$ cat src/rtl/mp3_decoder_top_if.sv
// mp3_decoder_top_if: bitstream byte handshake plus the side-info RAM write port.
// The decoder connects through the slave modport; the byte source and RAM side use master.
interface mp3_decoder_top_if;
    logic [7:0]  bs_data;
    logic        bs_valid;
    logic        bs_ready;
    logic        ram0_we;
    logic [1:0]  ram0_address;
    logic [15:0] ram0_datain;

    modport master (output bs_data, bs_valid,
                    input  bs_ready, ram0_we, ram0_address, ram0_datain);
    modport slave  (input  bs_data, bs_valid,
                    output bs_ready, ram0_we, ram0_address, ram0_datain);
endinterface

$ cat src/rtl/mp3_decoder_top.sv
// mp3_decoder_top: MP3 layer III frame sync, header check and side-info extraction to ram0.
// Optional DEBUG_HUFF_EN exposes the state register and a frame counter on the dbg_* ports.
//
//  state        | meaning
//  IDLE         | wait for a frame credit (1152 sample ticks) and module_en
//  SYNC1        | hunt for 0xFF
//  SYNC2        | check sync tail, ID and layer; latch protection bit
//  HDR3         | reject bad bitrate / samplerate index
//  HDR4         | latch channel mode
//  CRC          | drop the two CRC bytes
//  FRAME_START  | one cycle: consume credit, count frame, HUFF_done low
//  SI_HDR       | skip main_data_begin, private bits, scfsi
//  SI_FIELDS    | read part2_3_length .. window_switching_flag
//  SI_TAIL      | read block_type/mixed or skipped bits, plus 3 trailing bits
//  SI_NEXT      | advance granule/channel or finish the frame
//  WRITE        | one-cycle ram0 write of the packed side-info word
module mp3_decoder_top (
    input  logic              MASTER_CLOCK_I,
    input  logic              global_rst_n,
    input  logic              module_en,
    input  logic              sample_clk,
    mp3_decoder_top_if.slave  bus,
    output logic              ETH_done,
    output logic              HUFF_done,
    output logic [3:0]        dbg_state,
    output logic [15:0]       dbg_frame_count
);
    typedef enum logic [3:0] {
        IDLE        = 4'd0,
        SYNC1       = 4'd1,
        SYNC2       = 4'd2,
        HDR3        = 4'd3,
        HDR4        = 4'd4,
        CRC         = 4'd5,
        FRAME_START = 4'd6,
        SI_HDR      = 4'd7,
        SI_FIELDS   = 4'd8,
        SI_TAIL     = 4'd9,
        SI_NEXT     = 4'd10,
        WRITE       = 4'd11
    } state_t;

    state_t      state;
    logic [2:0]  sc_sync;
    logic        sc_rise;
    logic [10:0] sample_cnt;
    logic        sample_wrap;
    logic        credit;
    logic        mono;
    logic        prot;
    logic        crc_left;
    logic        gr;
    logic        ch;
    logic        last_gc;
    logic [7:0]  cur_byte;
    logic [3:0]  bit_left;
    logic [5:0]  field_cnt;
    logic [11:0] acc;
    logic [12:0] acc_nxt;
    logic [7:0]  gg;
    logic [3:0]  sfc;
    logic        wsf;
    logic [1:0]  bt;
    logic        mx;
    logic        byte_state;

    assign sc_rise     = sc_sync[1] & ~sc_sync[2];
    assign sample_wrap = sc_rise && (sample_cnt == 11'd1151);
    assign acc_nxt     = {acc, cur_byte[7]};
    assign last_gc     = gr && (mono || ch);

    // Sample counting runs regardless of module_en; a wrap in the FRAME_START cycle wins.
    always_ff @(posedge MASTER_CLOCK_I or posedge global_rst_n) begin
        if (global_rst_n) begin
            sc_sync    <= 3'b000;
            sample_cnt <= 11'd0;
            credit     <= 1'b1;
        end else begin
            sc_sync <= {sc_sync[1:0], sample_clk};
            if (sc_rise)
                sample_cnt <= sample_wrap ? 11'd0 : sample_cnt + 11'd1;
            if (sample_wrap)
                credit <= 1'b1;
            else if (module_en && state == FRAME_START)
                credit <= 1'b0;
        end
    end

    always_comb begin
        byte_state = 1'b0;
        case (state)
            SYNC1, SYNC2, HDR3, HDR4, CRC:  byte_state = 1'b1;
            SI_HDR, SI_FIELDS, SI_TAIL:     byte_state = (bit_left == 4'd0);
            default:                        byte_state = 1'b0;
        endcase
    end

    assign bus.bs_ready = module_en && byte_state;

    always_ff @(posedge MASTER_CLOCK_I or posedge global_rst_n) begin
        if (global_rst_n) begin
            state            <= IDLE;
            mono             <= 1'b0;
            prot             <= 1'b1;
            crc_left         <= 1'b0;
            gr               <= 1'b0;
            ch               <= 1'b0;
            cur_byte         <= 8'd0;
            bit_left         <= 4'd0;
            field_cnt        <= 6'd0;
            acc              <= 12'd0;
            gg               <= 8'd0;
            sfc              <= 4'd0;
            wsf              <= 1'b0;
            bt               <= 2'd0;
            mx               <= 1'b0;
            bus.ram0_we      <= 1'b0;
            bus.ram0_address <= 2'd0;
            bus.ram0_datain  <= 16'd0;
            ETH_done         <= 1'b1;
            HUFF_done        <= 1'b1;
        end else begin
            bus.ram0_we <= 1'b0;
            if (module_en) begin
                case (state)
                    IDLE: if (credit) begin
                        state    <= SYNC1;
                        ETH_done <= 1'b0;
                    end
                    SYNC1: if (bus.bs_valid && bus.bs_data == 8'hFF)
                        state <= SYNC2;
                    SYNC2: if (bus.bs_valid) begin
                        if (bus.bs_data[7:5] == 3'b111 && bus.bs_data[3] && bus.bs_data[2:1] == 2'b01) begin
                            prot  <= bus.bs_data[0];
                            state <= HDR3;
                        end else if (bus.bs_data != 8'hFF) begin
                            state <= SYNC1;
                        end
                    end
                    HDR3: if (bus.bs_valid) begin
                        if (bus.bs_data[7:4] == 4'd0 || bus.bs_data[7:4] == 4'd15 || bus.bs_data[3:2] == 2'd3)
                            state <= SYNC1;
                        else
                            state <= HDR4;
                    end
                    HDR4: if (bus.bs_valid) begin
                        mono     <= (bus.bs_data[7:6] == 2'b11);
                        crc_left <= 1'b1;
                        if (prot) begin
                            state     <= FRAME_START;
                            HUFF_done <= 1'b0;
                        end else begin
                            state <= CRC;
                        end
                    end
                    CRC: if (bus.bs_valid) begin
                        if (crc_left) begin
                            crc_left <= 1'b0;
                        end else begin
                            state     <= FRAME_START;
                            HUFF_done <= 1'b0;
                        end
                    end
                    FRAME_START: begin
                        state     <= SI_HDR;
                        field_cnt <= mono ? 6'd18 : 6'd20;
                        bit_left  <= 4'd0;
                        gr        <= 1'b0;
                        ch        <= 1'b0;
                    end
                    SI_HDR, SI_FIELDS, SI_TAIL: begin
                        if (bit_left == 4'd0) begin
                            if (bus.bs_valid) begin
                                cur_byte <= bus.bs_data;
                                bit_left <= 4'd8;
                            end
                        end else begin
                            cur_byte  <= {cur_byte[6:0], 1'b0};
                            bit_left  <= bit_left - 4'd1;
                            acc       <= acc_nxt[11:0];
                            field_cnt <= field_cnt - 6'd1;
                            // third tail bit completes block_type + mixed_block_flag
                            if (state == SI_TAIL && field_cnt == 6'd23) begin
                                bt <= acc_nxt[2:1];
                                mx <= acc_nxt[0];
                            end
                            if (field_cnt == 6'd1) begin
                                if (state == SI_HDR) begin
                                    state     <= SI_FIELDS;
                                    field_cnt <= 6'd34;
                                end else if (state == SI_FIELDS) begin
                                    state     <= SI_TAIL;
                                    field_cnt <= 6'd25;
                                    gg        <= acc_nxt[12:5];
                                    sfc       <= acc_nxt[4:1];
                                    wsf       <= acc_nxt[0];
                                end else begin
                                    state            <= WRITE;
                                    bus.ram0_we      <= 1'b1;
                                    bus.ram0_address <= {gr, ch};
                                    bus.ram0_datain  <= {gg, sfc, wsf, wsf ? bt : 2'b00, wsf ? mx : 1'b0};
                                    if (last_gc)
                                        ETH_done <= 1'b1;
                                end
                            end
                        end
                    end
                    WRITE: state <= SI_NEXT;
                    SI_NEXT: begin
                        if (last_gc) begin
                            state     <= IDLE;
                            HUFF_done <= 1'b1;
                        end else begin
                            if (!mono && !ch) begin
                                ch <= 1'b1;
                            end else begin
                                gr <= 1'b1;
                                ch <= 1'b0;
                            end
                            state     <= SI_FIELDS;
                            field_cnt <= 6'd34;
                        end
                    end
                    default: state <= IDLE;
                endcase
            end
        end
    end

`ifdef DEBUG_HUFF_EN
    logic [15:0] frame_cnt;

    always_ff @(posedge MASTER_CLOCK_I or posedge global_rst_n) begin
        if (global_rst_n)
            frame_cnt <= 16'd0;
        else if (module_en && state == FRAME_START)
            frame_cnt <= frame_cnt + 16'd1;
    end

    assign dbg_state       = state;
    assign dbg_frame_count = frame_cnt;
`else
    assign dbg_state       = 4'd0;
    assign dbg_frame_count = 16'd0;
`endif
endmodule

$ cat src/flat_wrapper.sv
// flat-port wrapper written by rule: the top's interface ports become plain ports
module mp3_decoder_top_flat 
  (MASTER_CLOCK_I, global_rst_n, module_en, sample_clk, ETH_done, HUFF_done, dbg_state, dbg_frame_count, bus_bs_data, bus_bs_valid, bus_bs_ready, bus_ram0_we, bus_ram0_address, bus_ram0_datain);
  mp3_decoder_top_if bus_i ();
  input  logic MASTER_CLOCK_I;
  input  logic global_rst_n;
  input  logic module_en;
  input  logic sample_clk;
  output logic ETH_done;
  output logic HUFF_done;
  output logic [3:0] dbg_state;
  output logic [15:0] dbg_frame_count;
  input wire logic [$bits(bus_i.bs_data)-1:0] bus_bs_data;
  input wire logic [$bits(bus_i.bs_valid)-1:0] bus_bs_valid;
  output wire logic [$bits(bus_i.bs_ready)-1:0] bus_bs_ready;
  output wire logic [$bits(bus_i.ram0_we)-1:0] bus_ram0_we;
  output wire logic [$bits(bus_i.ram0_address)-1:0] bus_ram0_address;
  output wire logic [$bits(bus_i.ram0_datain)-1:0] bus_ram0_datain;
  assign bus_i.bs_data = bus_bs_data;
  assign bus_i.bs_valid = bus_bs_valid;
  assign bus_bs_ready = bus_i.bs_ready;
  assign bus_ram0_we = bus_i.ram0_we;
  assign bus_ram0_address = bus_i.ram0_address;
  assign bus_ram0_datain = bus_i.ram0_datain;
  mp3_decoder_top u_core (.MASTER_CLOCK_I(MASTER_CLOCK_I), .global_rst_n(global_rst_n), .module_en(module_en), .sample_clk(sample_clk), .bus(bus_i), .ETH_done(ETH_done), .HUFF_done(HUFF_done), .dbg_state(dbg_state), .dbg_frame_count(dbg_frame_count));
endmodule
$ cat config.mk
export PLATFORM = ihp-sg13g2
export DESIGN_NAME = mp3_decoder_top_flat
export DESIGN_NICKNAME = d
export VERILOG_FILES = /design/src/rtl/mp3_decoder_top_if.sv /design/src/rtl/mp3_decoder_top.sv /design/src/flat_wrapper.sv
export SDC_FILE = /design/constraint.sdc
export NUM_CORES = 1
export LEC_CHECK = 0
export ABC_AREA = 1
export ABC_CLOCK_PERIOD_IN_PS = 2200
export BUFFER_PORTS_ARGS = -buffer_cell sg13g2_buf_2
export CORE_UTILIZATION = 35
export CTS_BUF_LIST = sg13g2_buf_8 sg13g2_buf_16
export CTS_CLUSTER_DIAMETER = 200
export CTS_CLUSTER_SIZE = 5
export DETAILED_ROUTE_END_ITERATION = 16
export PLACE_DENSITY = 0.58
export SYNTH_ARGS = -nofsm -noshare
export SYNTH_HDL_FRONTEND = slang
export SYNTH_SLANG_ARGS = --single-unit
$ cat constraint.sdc
create_clock -name MASTER_CLOCK_I -period 2.2 [get_ports MASTER_CLOCK_I]
set_clock_uncertainty 0.15 [all_clocks]
set_input_delay 0.44 -clock MASTER_CLOCK_I [delete_from_list [all_inputs] [get_ports MASTER_CLOCK_I]]
set_output_delay 0.44 -clock MASTER_CLOCK_I [all_outputs]
set_load 0.02 [all_outputs]
Word level (Yosys, flattened, before mapping). Cells that the tools add are included.

Add/sub/neg operators: 3. Reduce and logical (&&, ||, !) cells: 41. Bitwise gates (word level): 5. Eq/ne operators: 40. Mux-type cells: 62.

Operator list (count): two-way mux 4 bit (15); one-hot mux 4 bit (10 select lines) (1); two-way mux 6 bit (5); two-way mux 1 bit (25); != test 2 bit (second input constant) (11); equality test 4 bit (second input constant) (5); AND reduction 4 bit (5); one-hot mux 6 bit (3 select lines) (1); equality test 4 x 3 -> 1 bit (second input constant) (4); two-way mux 8 bit (2); AND reduction 3 bit (5); zero test 4 bit (3); != test 2 x 1 -> 1 bit (second input constant) (6); AND reduction 6 bit (2); adder 11 x 1 -> 11 bit (second input constant) (1); equality test 11 bit (second input constant) (1); two-way mux 11 bit (1); AND reduction 11 bit (1); one-hot mux 1 bit (2 select lines) (5); nonzero test 2 bit (5); logical AND 1 bit (9); equality test 4 x 2 -> 1 bit (second input constant) (2); equality test 8 bit (second input constant) (1); != test 8 bit (second input constant) (1); 23 further kinds (34).

Bits in registers: 91. Word-level logic and storage cells: 174. Output and inout port bits: 42.

Depth between registers and ports, before layout. Gate-level depths: netlist of the first run.

Depth after elaboration: 8. Mapped depth: 10. Gate-level depth less buffers: 10.

Worst setup path after synthesis of the first run. Ideal clock, no wire load.

Kind: register -> output. Start: reg u_core.bit_left[0]. End: out bus_bs_ready. Slack: 0.848 ns. Cell stages (with the launch flop): 7. Data required time: 1.610 ns. Arrival: 0.762 ns. Buffers on the path: 1. Path through: dfrbpq_1 -> nor2_2 -> nand3_1 -> buf_2 -> inv_1 -> nand2_2 -> a21oi_1.

Word-level cells in the longest chain between the ends: 3.

RTL lines: from (decl) (RTL line mp3_decoder_top.sv:56) `logic [3:0] bit_left;`; from (signal assigned) (RTL line mp3_decoder_top.sv:179) `bit_left <= bit_left - 4'd1;`; zero test 4 bit (RTL line mp3_decoder_top.sv:93) `SI_HDR, SI_FIELDS, SI_TAIL: byte_state = (bit_left == 4'd0);`; one-hot mux 1 bit (2 select lines) (RTL line mp3_decoder_top.sv:91) `case (state)`; logical AND 1 bit (RTL line mp3_decoder_top.sv:98) `assign bus.bs_ready = module_en && byte_state;`; to (decl) (RTL line flat_wrapper.sv:15) `output wire logic [$bits(bus_i.bs_ready)-1:0] bus_bs_ready;`.

No other way between the ends.

Worst setup path after layout of the first run. Same ends and word-level chain as after synthesis.

==> results of run 1 <==
==> power by group <==
group          switching [mW]  internal [mW]
combinational          0.0660         0.0371
sequential             0.0253           2.25
clock                   0.507           1.09
total                   0.598           3.38
==> registers in the layout (all words and copies together), names as in the netlist, 3 cells and up <==
| name | flops |
|---|---|
| u_core.bus.ram0_datain | 16 |
| u_core.acc | 12 |
| u_core.sample_cnt | 11 |
| u_core.cur_byte | 8 |
| u_core.gg | 8 |
| u_core.field_cnt | 6 |
| u_core.bit_left | 4 |
| u_core.sfc | 4 |
| u_core.state | 4 |
| u_core.sc_sync | 3 |
==> path summary, 6_finish.rpt <==
check | endpoint | cells past startpoint
max | bus_bs_ready | 6
min | u_core.sc_sync[1] | 0
max reg2reg | u_core.gg[5] | 7
min reg2reg | u_core.sc_sync[1] | 0
max in group asynchronous | u_core.mx | 4
min in group asynchronous | u_core.sc_sync[1] | 3
==> per-stage QoR <==
| step | area, µm² | total power [mW] | cells |
|---|---|---|---|
| after floorplan | 8240 | 2.37 | 520 |
| after global placement | 8430 | 2.39 | 554 |
| after detailed placement | 8430 | 2.40 | 554 |
| after CTS | 9210 | 4.02 | 576 |
| after global routing | 9210 | 4.09 | 576 |
| final | 9210 | 3.98 | 576 |
==> worst reg2reg max path: cells and delay by family (launching register included) <==
| family | cells | stage delay [ns] |
|---|---|---|
| AOI/OAI and AO/OA | 1 | 0.09 |
| DFF | 1 | 0.24 |
| and+or+nand+nor | 4 | 0.63 |
| buffers and inverters | 2 | 0.29 |
==> layout by cell type (no fill, tap or decap) <==
cell type	n
mux2_1	13
xnor2_1	5
nand2b_2	1
buf_16	16
and2_1	1
nor2b_2	2
tielo	20
inv_1	55
dfrbpq_1	91
nand2b_1	11
o21ai_1	60
inv_4	3
nor3_2	2
xor2_1	3
a22oi_1	2
buf_8	1
nor2b_1	7
buf_2	35
nor2_2	13
nor2_1	44
inv_2	5
nand2_2	19
nand3b_1	3
nand3_1	27
nor4_1	1
nand2_1	76
nor3_1	6
buf_1	28
a21oi_1	26
==> cell type report <==
cell class,instances,share of cell area (%)
Timing Repair Buffer,63,5.66
Tie cell,20,1.58
Sequential cell,91,48.4
Inverter,58,3.70
Clock buffer,17,8.14
Multi-Input combinational cell,322,32.2
Clock inverter,5,0.296
==> per-layer routing <==
layer	share of wire, %	up-vias	global-route usage [%]	wire [µm]
Metal2	51	1457	12.2	6700
Metal5	0	-	0	0
Metal1	-	1797	-	-
Metal4	1.6	0	0.0642	218
Metal3	48	40	9.18	6310
==> logic make-up after synthesis <==
kind of cell,count (synthesis),synth area share [%]
other cells,1,0.0896
buf+inv,87,8.26
compound gates,88,9.90
simple gates,213,22.4
flops,91,55.0
xor+xnor,8,1.43
mux,13,2.91
==> metrics.csv, run 1 <==
metric,value,unit
status,"complete, but fails checks",
failing checks,fanout limit,
Worst Min Path Start,u_core.sc_sync[0],
crit path max-delay cell type,dfrbpq_1,
root buf cell,buf_8,
cts hold-fix bufs,0,
full die area,0.0350,mm²
power per cell area,432,mW/mm²
ys flop type,dfrbpq_1,
post-synthesis cell type count,30,
top cell type's share of synthesized area,55.0,%
biggest area consumer among synthesized cells,dfrbpq_1,
CTS Buffer Depth,2,
pre-CTS WS,0.593,ns
postcts setup bufs,0,
# diodes,0,
Worst EP required,1.61,ns
post-CTS sizing,0,
nets@finish,586,
layout cell share with drive strength beyond 1,16.8,%
Die Width,187,µm
arrival time worst endpoint,1.25,ns
detailed placement HPWL,10.2,mm
crit path max fanout,5,
Syn. warnings,1,
initial antenna violation count,0,
H-tree Lvls,4,
Synth Area per Inst,16.2,µm²
Hold WC Path Type,flip-flop to flip-flop,
main area contributors after synthesis,"dfrbpq_1 55%, nand2_1 6.8%, o21ai_1 6.7%, nor2_1 3.9%, inv_1 3.4%",
synthesized area,0.00810,mm²
crit end category,primary output,
Buffers on Ports,34,
vias in the first global route,3477,
Max-slew headroom,89.7,%
Pleak,871,nW
largest delay contributor family on the critical path,simple AND/OR/NAND/NOR gates,
GR Overflow Total,0,
Via density,5.72,
Max-Cap Viols,0,
Chip Height,187,µm
RSZ-0062 raised after global routing,no,
initial drt markers,183,
sum of negative setup slack,0,ns
Layout area overhead,13.7,%
"Seq/Total Area, Yosys",55.0,%
"Slew Viols, Final",0,
pin count of the biggest net entering global routing,17,
crit path from,u_core.bit_left[0],
FF/Latch Area,0.00446,mm²
# Taps,0,
Post-synth top cells,"91 x dfrbpq_1, 76 x nand2_1, 60 x o21ai_1",
TritonCTS clock tree,built,
Initial Utilization,36.2,%
synthesized flop and latch total,91,
"Critical Path, Cell by Cell",nor2_2 > nand3_1 > inv_1 > nand2_2 > a21oi_1 > buf_2,
most common cell in the netlist,dfrbpq_1,
GP Congestion,0.523,
final worst slack,0.362,ns
worst hold margin,0.0505,ns
WL final,13.2,mm
IO Pins,55,
Fillers,1379,
area occupied by multi-input gates,0.00297,mm²
"Clk Latency, worst-skew pair",0.29,ns
R2R Path Start,u_core.state[3],
max-fanout violation count,1,
Final Util,41.2,%
GRT Overall Usage,5.29,%
Max IR drop VDD,0.0100,V
Clock Sinks,91,
DRT antenna net count,0,
vias after detailed routing,3294,
Crit Path Class,flip-flop to primary output,
final period utilization,83.6,%
Synth Instances,501,
first-pass GRT wire length,21.1,mm
Worst-Margin Slew,0.259,ns
core area,0.0224,mm²
endpoints failing setup,0,
drt drc,0,
Buf/Inv on CP,2,
nature of the critical path startpoint,flip-flop,
peak per-stage delay on the critical path,0.21,ns
Num CTS Buffers,17,
"CTS clk-pin slew, worst paths",0.03,ns
"Hold Vio Cnt, Final",0,
routed len/inst,23.0,µm
reg2reg setup slack,0.68,ns
post-route minimum period,1.84,ns
Fmax,544,MHz
drt pass-1 iters,4,
# rows,39,
No activity file was read; power rests on OpenSTA's default activity.
==> inputs of run 2 (changes only) <==
--- a/config.mk
+++ b/config.mk
@@ -5,8 +5,8 @@
 export SDC_FILE = /design/constraint.sdc
 export NUM_CORES = 1
 export LEC_CHECK = 0
-export ABC_AREA = 1
-export ABC_CLOCK_PERIOD_IN_PS = 2200
+export ABC_AREA = 0
+export ABC_CLOCK_PERIOD_IN_PS = 1550
 export BUFFER_PORTS_ARGS = -buffer_cell sg13g2_buf_2
 export CORE_UTILIZATION = 35
 export CTS_BUF_LIST = sg13g2_buf_8 sg13g2_buf_16
==> constraint.sdc (replaced) <==
create_clock -name MASTER_CLOCK_I -period 1.55 [get_ports MASTER_CLOCK_I]
set_clock_uncertainty 0.15 [all_clocks]
set_input_delay 0.31 -clock MASTER_CLOCK_I [delete_from_list [all_inputs] [get_ports MASTER_CLOCK_I]]
set_output_delay 0.31 -clock MASTER_CLOCK_I [all_outputs]
set_load 0.02 [all_outputs]
==> run 2 against run 1 <==
Combinational power grew to 16 times the previous value. Highest routed layer unchanged. Non-clock buffer count up 29. Global-route usage fell by 0.22 points. Core utilization is 1.0 points higher. Design area is 1.5% higher. Setup slack worse by 0.36 ns. Power grew 110%. Sequential share of layout area fell by 0.60 points. The run ends with fanout limit, setup timing unresolved.
==> metrics.csv, run 2 <==
metric,value,unit
status,"complete, but fails checks",
failing checks,"fanout limit, setup timing",
nature of the critical path startpoint,flip-flop,
root buf cell,buf_8,
Syn. warnings,1,
Worst-Margin Slew,0.255,ns
synthesized flop and latch total,91,
Clock Sinks,91,
TritonCTS clock tree,built,
most frequent cells in the layout,"85 x dfrbpq_1, 60 x mux2_1, 46 x buf_2, 40 x buf_1, 33 x o21ai_1",
Worst EP required,1.09,ns
post-synthesis cell type count,34,
Chip Height,186,µm
Initial Utilization,35.9,%
layout cell share with drive strength beyond 1,17.8,%
GP Congestion,0.517,
initial drt markers,160,
routed len/inst,25.2,µm
"most common cell after layout, fill and taps aside",dfrbpq_1,
WL Metal3,6.04,mm
RSZ-0062 raised after global routing,yes,
top flop regs,"u_core.bus.ram0_datain (16), u_core.acc (12), u_core.sample_cnt (11)",
crit path max fanout,7,
Max-Cap Viols,0,
DRT antenna net count,0,
post-route minimum period,1.55,ns
Hold WC Path Type,flip-flop to flip-flop,
main area contributors after synthesis,"dfrbpq_1 56%, mux2_1 14%, o21ai_1 3.8%, buf_1 2.2%, nand2_1 2.1%",
most common cell in the netlist,dfrbpq_1,
first-pass GRT wire length,20.1,mm
synthesized area,0.00794,mm²
IO Pins,55,
vias in the first global route,3219,
CTS Buffer Depth,2,
Metal2 Wirelength,6.56,mm
final worst slack,-0.000284,ns
Final Util,42.2,%
# Taps,0,
Biggest register,u_core.bus.ram0_datain,
GRT Overall Usage,5.07,%
Metal4 wire length,120,µm
"CTS clk-pin slew, worst paths",0.03,ns
# rows,39,
full die area,0.0345,mm²
# diodes,0,
"Clk Latency, worst-skew pair",0.29,ns
Via density,5.91,
endpoints failing setup,1,
initial antenna violation count,0,
"Seq/Total Area, Yosys",56.1,%
nets@finish,515,
Synth Area per Inst,19.6,µm²
Largest register FFs,16,
detailed placement HPWL,9.60,mm
drt pass-1 iters,4,
Crit Path Class,flip-flop to primary output,
Buffers on Ports,34,
Die Width,186,µm
Max-slew headroom,89.8,%
Fmax,645,MHz
"Slew Viols, Final",0,
placed cells,469,
pin count of the biggest net entering global routing,17,
ys flop type,dfrbpq_1,
GR Overflow Total,0,
H-tree Lvls,4,
Synth Instances,406,
Pleak,861,nW
Num CTS Buffers,17,
biggest area consumer among synthesized cells,dfrbpq_1,
power per cell area,888,mW/mm²
Post-synth top cells,"91 x dfrbpq_1, 60 x mux2_1, 33 x o21ai_1",
max-fanout violation count,1,
drt drc,0,
top cell type's share of synthesized area,56.1,%
final std cells w/o fill,505,
Layout area overhead,17.7,%
final period utilization,100,%
vias after detailed routing,2987,
WL final,12.7,mm
crit end category,primary output,
arrival time worst endpoint,1.09,ns
Max IR drop VDD,0.0179,V
"Hold Vio Cnt, Final",0,
core area,0.0221,mm²
## run 2: cell count changes in the layout (fill, tap and decap cells not counted), sizes merged, moves of 9 or more
cell	previous run	this run
nor2	57	20
nand3	27	16
nand2	95	25
o21ai	60	33
mux2	13	60
inv	63	29
buf	80	108
a21oi	26	17
## run 2: per-layer routing
layer	GRT usage, %	up-vias	part of all wire [%]
Metal1	-	1619	-
Metal2	11.8	1340	52
Metal3	8.70	28	47
Metal4	0.0651	0	0.94
Metal5	0	-	0
## run 2: path summary, 6_finish.rpt
path / slack [ns] / to / cells past startpoint / startpoint
worst max-delay path: -0.0003 / bus_bs_ready / 7 / u_core.state[2]
max in group asynchronous: 0.68 / u_core.cur_byte[7] / 4 / global_rst_n
worst min-delay path: 0.04 / u_core.sc_sync[1] / 0 / u_core.sc_sync[0]
min in group asynchronous: 0.13 / u_core.sfc[0] / 2 / global_rst_n
worst min register to register: 0.04 / u_core.sc_sync[1] / 0 / u_core.sc_sync[0]
worst max register to register: 0.09 / u_core.state[0] / 6 / u_core.field_cnt[4]
## run 2: report_power, final
part	switching [mW]	internal, mW
sequential	0.305	4.06
combinational	0.834	0.848
clock	0.698	1.55
## run 2: cell families after synthesis
| logic type | after synthesis | share of synthesized area (%) |
|---|---|---|
| other | 1 | 0.0914 |
| DFF | 91 | 56.1 |
| xor gates and xnor gates | 10 | 1.83 |
| buffers and inverters | 58 | 6.10 |
| AOI/OAI and AO/OA | 61 | 7.33 |
| and+or+nand+nor | 125 | 14.8 |
| muxes | 60 | 13.7 |
## run 2: cell type report
cell class | count | area (µm²)
Clock buffer | 17 | 749
Clock inverter | 5 | 27.2
Fill cell | 1318 | 12800
Inverter | 24 | 132
Multi-Input combinational cell | 256 | 3000
Sequential cell | 91 | 4470
Tie cell | 20 | 145
Timing Repair Buffer | 92 | 824
## run 2: metrics by stage
| step | instance area, µm² | setup slack, ns | power (mW) | setup TNS [ns] | hold slack (ns) |
|---|---|---|---|---|---|
| floorplan | 8080 | 0.0879 | 5.58 | 0 | 0.0336 |
| global placement | 8410 | 0.0468 | 5.94 | 0 | 0.0345 |
| detailed placement | 8410 | 0.0460 | 5.97 | 0 | 0.0342 |
| CTS | 9270 | -0.0282 | 8.30 | -0.0282 | 0.0421 |
| global route | 9350 | -0.0856 | 8.67 | -0.100 | 0.0449 |
| finish | 9350 | -0.000284 | 8.30 | -0.000284 | 0.0419 |
## run 2: worst max-delay path, cell delays in order, from the launching register on
cell	delay (ns)
dfrbpq_2	0.20
buf_2	0.08
buf_4	0.10
nand2b_1	0.07
nand3_1	0.08
a22oi_1	0.11
nor2_2	0.07
buf_8	0.09
## run 2: what timing repair did
action                                  in CTS  in global routing
setup buffers                                5                  8
endpoints found under the setup margin       1                 34
pin swaps                                    5                  7
hold endpoints to repair                     1                  0
gates resized for setup                     11                  4
hold buffers                                 1                  0
==> inputs of run 3 (changes only) <==
--- a/config.mk
+++ b/config.mk
@@ -6,14 +6,15 @@
 export NUM_CORES = 1
 export LEC_CHECK = 0
 export ABC_AREA = 0
-export ABC_CLOCK_PERIOD_IN_PS = 1550
+export ABC_CLOCK_PERIOD_IN_PS = 1950
 export BUFFER_PORTS_ARGS = -buffer_cell sg13g2_buf_2
 export CORE_UTILIZATION = 35
 export CTS_BUF_LIST = sg13g2_buf_8 sg13g2_buf_16
 export CTS_CLUSTER_DIAMETER = 200
 export CTS_CLUSTER_SIZE = 5
 export DETAILED_ROUTE_END_ITERATION = 16
-export PLACE_DENSITY = 0.58
+export PLACE_DENSITY = 0.56
+export SLEW_MARGIN = 20
 export SYNTH_ARGS = -nofsm -noshare
 export SYNTH_HDL_FRONTEND = slang
 export SYNTH_SLANG_ARGS = --single-unit
==> constraint.sdc (replaced) <==
create_clock -name MASTER_CLOCK_I -period 1.95 [get_ports MASTER_CLOCK_I]
set_clock_uncertainty 0.15 [all_clocks]
set_input_delay 0.39 -clock MASTER_CLOCK_I [delete_from_list [all_inputs] [get_ports MASTER_CLOCK_I]]
set_output_delay 0.39 -clock MASTER_CLOCK_I [all_outputs]
set_load 0.02 [all_outputs]
==> run 3 against run 2 <==
First-iteration DRC count grew 1.9%. Critical endpoint unchanged. Setup slack gained 0.18 ns. Critical path depth shrank 1. The run ends with fanout limit unresolved. Critical path type unchanged.
==> metrics.csv, run 3 (synthesis results as in run 2) <==
metric,value,unit
CTS Buffer Depth,2,
crit end category,primary output,
Max-Cap Viols,0,
"CTS clk-pin slew, worst paths",0.03,ns
full die area,0.0345,mm²
max-fanout violation count,1,
Die Width,186,µm
Logic pwr share,19.0,%
GP Congestion,0.521,
Worst Min Path Start,sample_clk,
Hold Crit Depth,1,
drt pass-1 iters,4,
WL final,12.4,mm
Crit Path Class,flip-flop to primary output,
crit path max-delay cell type,dfrbpq_1,
Psw,1.43,mW
"Critical Path, Cell by Cell",buf_1 > nand2b_1 > nor2_1 > a22oi_1 > nor2_1 > buf_2,
switching share of power,22.0,%
RSZ-0062 raised after global routing,no,
status,"complete, but fails checks",
pin count of the biggest net entering global routing,17,
Largest register FFs,16,
Reg2Reg Depth,7,
GRT Overall Usage,5.16,%
Clk pwr share,27.6,%
DRT antenna net count,0,
initial drt markers,163,
post-CTS sizing,0,
final worst slack,0.176,ns
Biggest register,u_core.bus.ram0_datain,
sequential group share of total power,53.4,%
"Slew Viols, Final",0,
failing checks,fanout limit,
nature of the critical path startpoint,flip-flop,
arrival time worst endpoint,1.23,ns
drt drc,0,
R2R Path End,u_core.field_cnt[1],
"most common cell after layout, fill and taps aside",dfrbpq_1,
top flop regs,"u_core.bus.ram0_datain (16), u_core.acc (12), u_core.sample_cnt (11)",
Num CTS Buffers,17,
Hold WC Path Type,primary input to flip-flop,
power per cell area,715,mW/mm²
"Hold Vio Cnt, Final",0,
Initial Utilization,35.9,%
crit path max fanout,6,
vias in the first global route,3131,
pre-CTS WS,0.252,ns
Final Util,41.0,%
"Clk Latency, worst-skew pair",0.30,ns
Fillers,1303,
Worst EP required,1.41,ns
layout cell share with drive strength beyond 1,13.7,%
Buffers on Ports,34,
endpoints failing setup,0,
most frequent cells in the layout,"91 x dfrbpq_1, 60 x mux2_1, 35 x buf_2, 35 x buf_1, 33 x o21ai_1",
Layout area overhead,14.3,%
first-pass GRT wire length,20.2,mm
detailed placement HPWL,9.57,mm
sum of negative setup slack,0,ns
H-tree Lvls,4,
peak per-stage delay on the critical path,0.23,ns
Pleak,879,nW
Via density,6.04,
root buf cell,buf_8,
P_int,5.06,mW
Hold Path Sink,u_core.sc_sync[0],
Max IR drop VDD,0.0127,V
core area,0.0221,mm²
nets@finish,493,
reg2reg setup slack,0.29,ns
# rows,39,
initial antenna violation count,0,
Chip Height,186,µm
TritonCTS clock tree,built,
GR Overflow Total,0,
vias after detailed routing,2915,
final instance area,0.00908,mm²
routed len/inst,25.7,µm
Max-slew headroom,86.0,%
IO Pins,55,
CP most frequent cell,nor2_1,
R2R Path Start,u_core.state[3],
Clock Sinks,91,
Fmax,564,MHz
placed cell areas,0.00827,mm²
post-route minimum period,1.77,ns
Pwr Total,6.49,mW
# Taps,0,
Worst-Margin Slew,0.351,ns
# diodes,0,
final period utilization,91.0,%
==> run 3: how the worst max path moves through the flow <==
| stage | start | to | slack (ns) | cells after the start |
|---|---|---|---|---|
| after global routing | u_core.state[3] | bus_bs_ready | 0.07 | 6 |
| final | u_core.state[3] | bus_bs_ready | 0.18 | 6 |
| after global placement | u_core.state[3] | u_core.field_cnt[1] | 0.34 | 7 |
| after CTS | u_core.bit_left[0] | bus_bs_ready | 0.09 | 6 |
| after floorplan | global_rst_n | u_core.ETH_done | 0.41 | 1 |
| after detailed placement | module_en | u_core.bus.ram0_datain[8] | 0.25 | 7 |
==> run 3: metrics by stage <==
stage	hold slack [ns]	cells
after global placement	0.0349	457
after CTS	0.0167	479
final	0.0349	483
after global routing	0.0155	483
after detailed placement	0.0342	457
after floorplan	0.0336	425
==> run 3: power groups by stage <==
stage	combinational [mW]	sequential (mW)	clock [mW]
detailed placement	1.20	3.50	0
finish	1.24	3.46	1.79
CTS	1.21	3.47	1.83
global placement	1.20	3.49	0
floorplan	1.00	3.43	0
global route	1.37	3.53	1.91
==> run 3: repair_timing <==
action,in CTS,in global routing
setup buffers,0,4
hold buffers,0,0
endpoints found under the setup margin,0,1
==> run 3: area by class of cell <==
cell class	instances	area, µm²	area share [%]
sequential	91	4460	49.1
multi-input combinational	256	2990	33.0
clock buffer	17	749	8.26
timing repair buffer	70	572	6.30
tie	20	145	1.60
inverter	24	132	1.46
clock inverter	5	27.2	0.300
==> run 3: per-layer routing <==
metal	part of all wire (%)	track usage [%]	up-vias	wire, µm
Metal1	-	-	1585	-
Metal2	50	12.1	1289	6180
Metal3	49	8.85	41	6020
Metal4	1.7	0	0	205
Metal5	0	0	-	0
==> run 3: critical path, delay by kind of cell (launching register included) <==
kind            cells  cell delay (ns)
simple gates        3             0.33
flops               1             0.23
buf+inv             2             0.28
compound gates      1             0.10
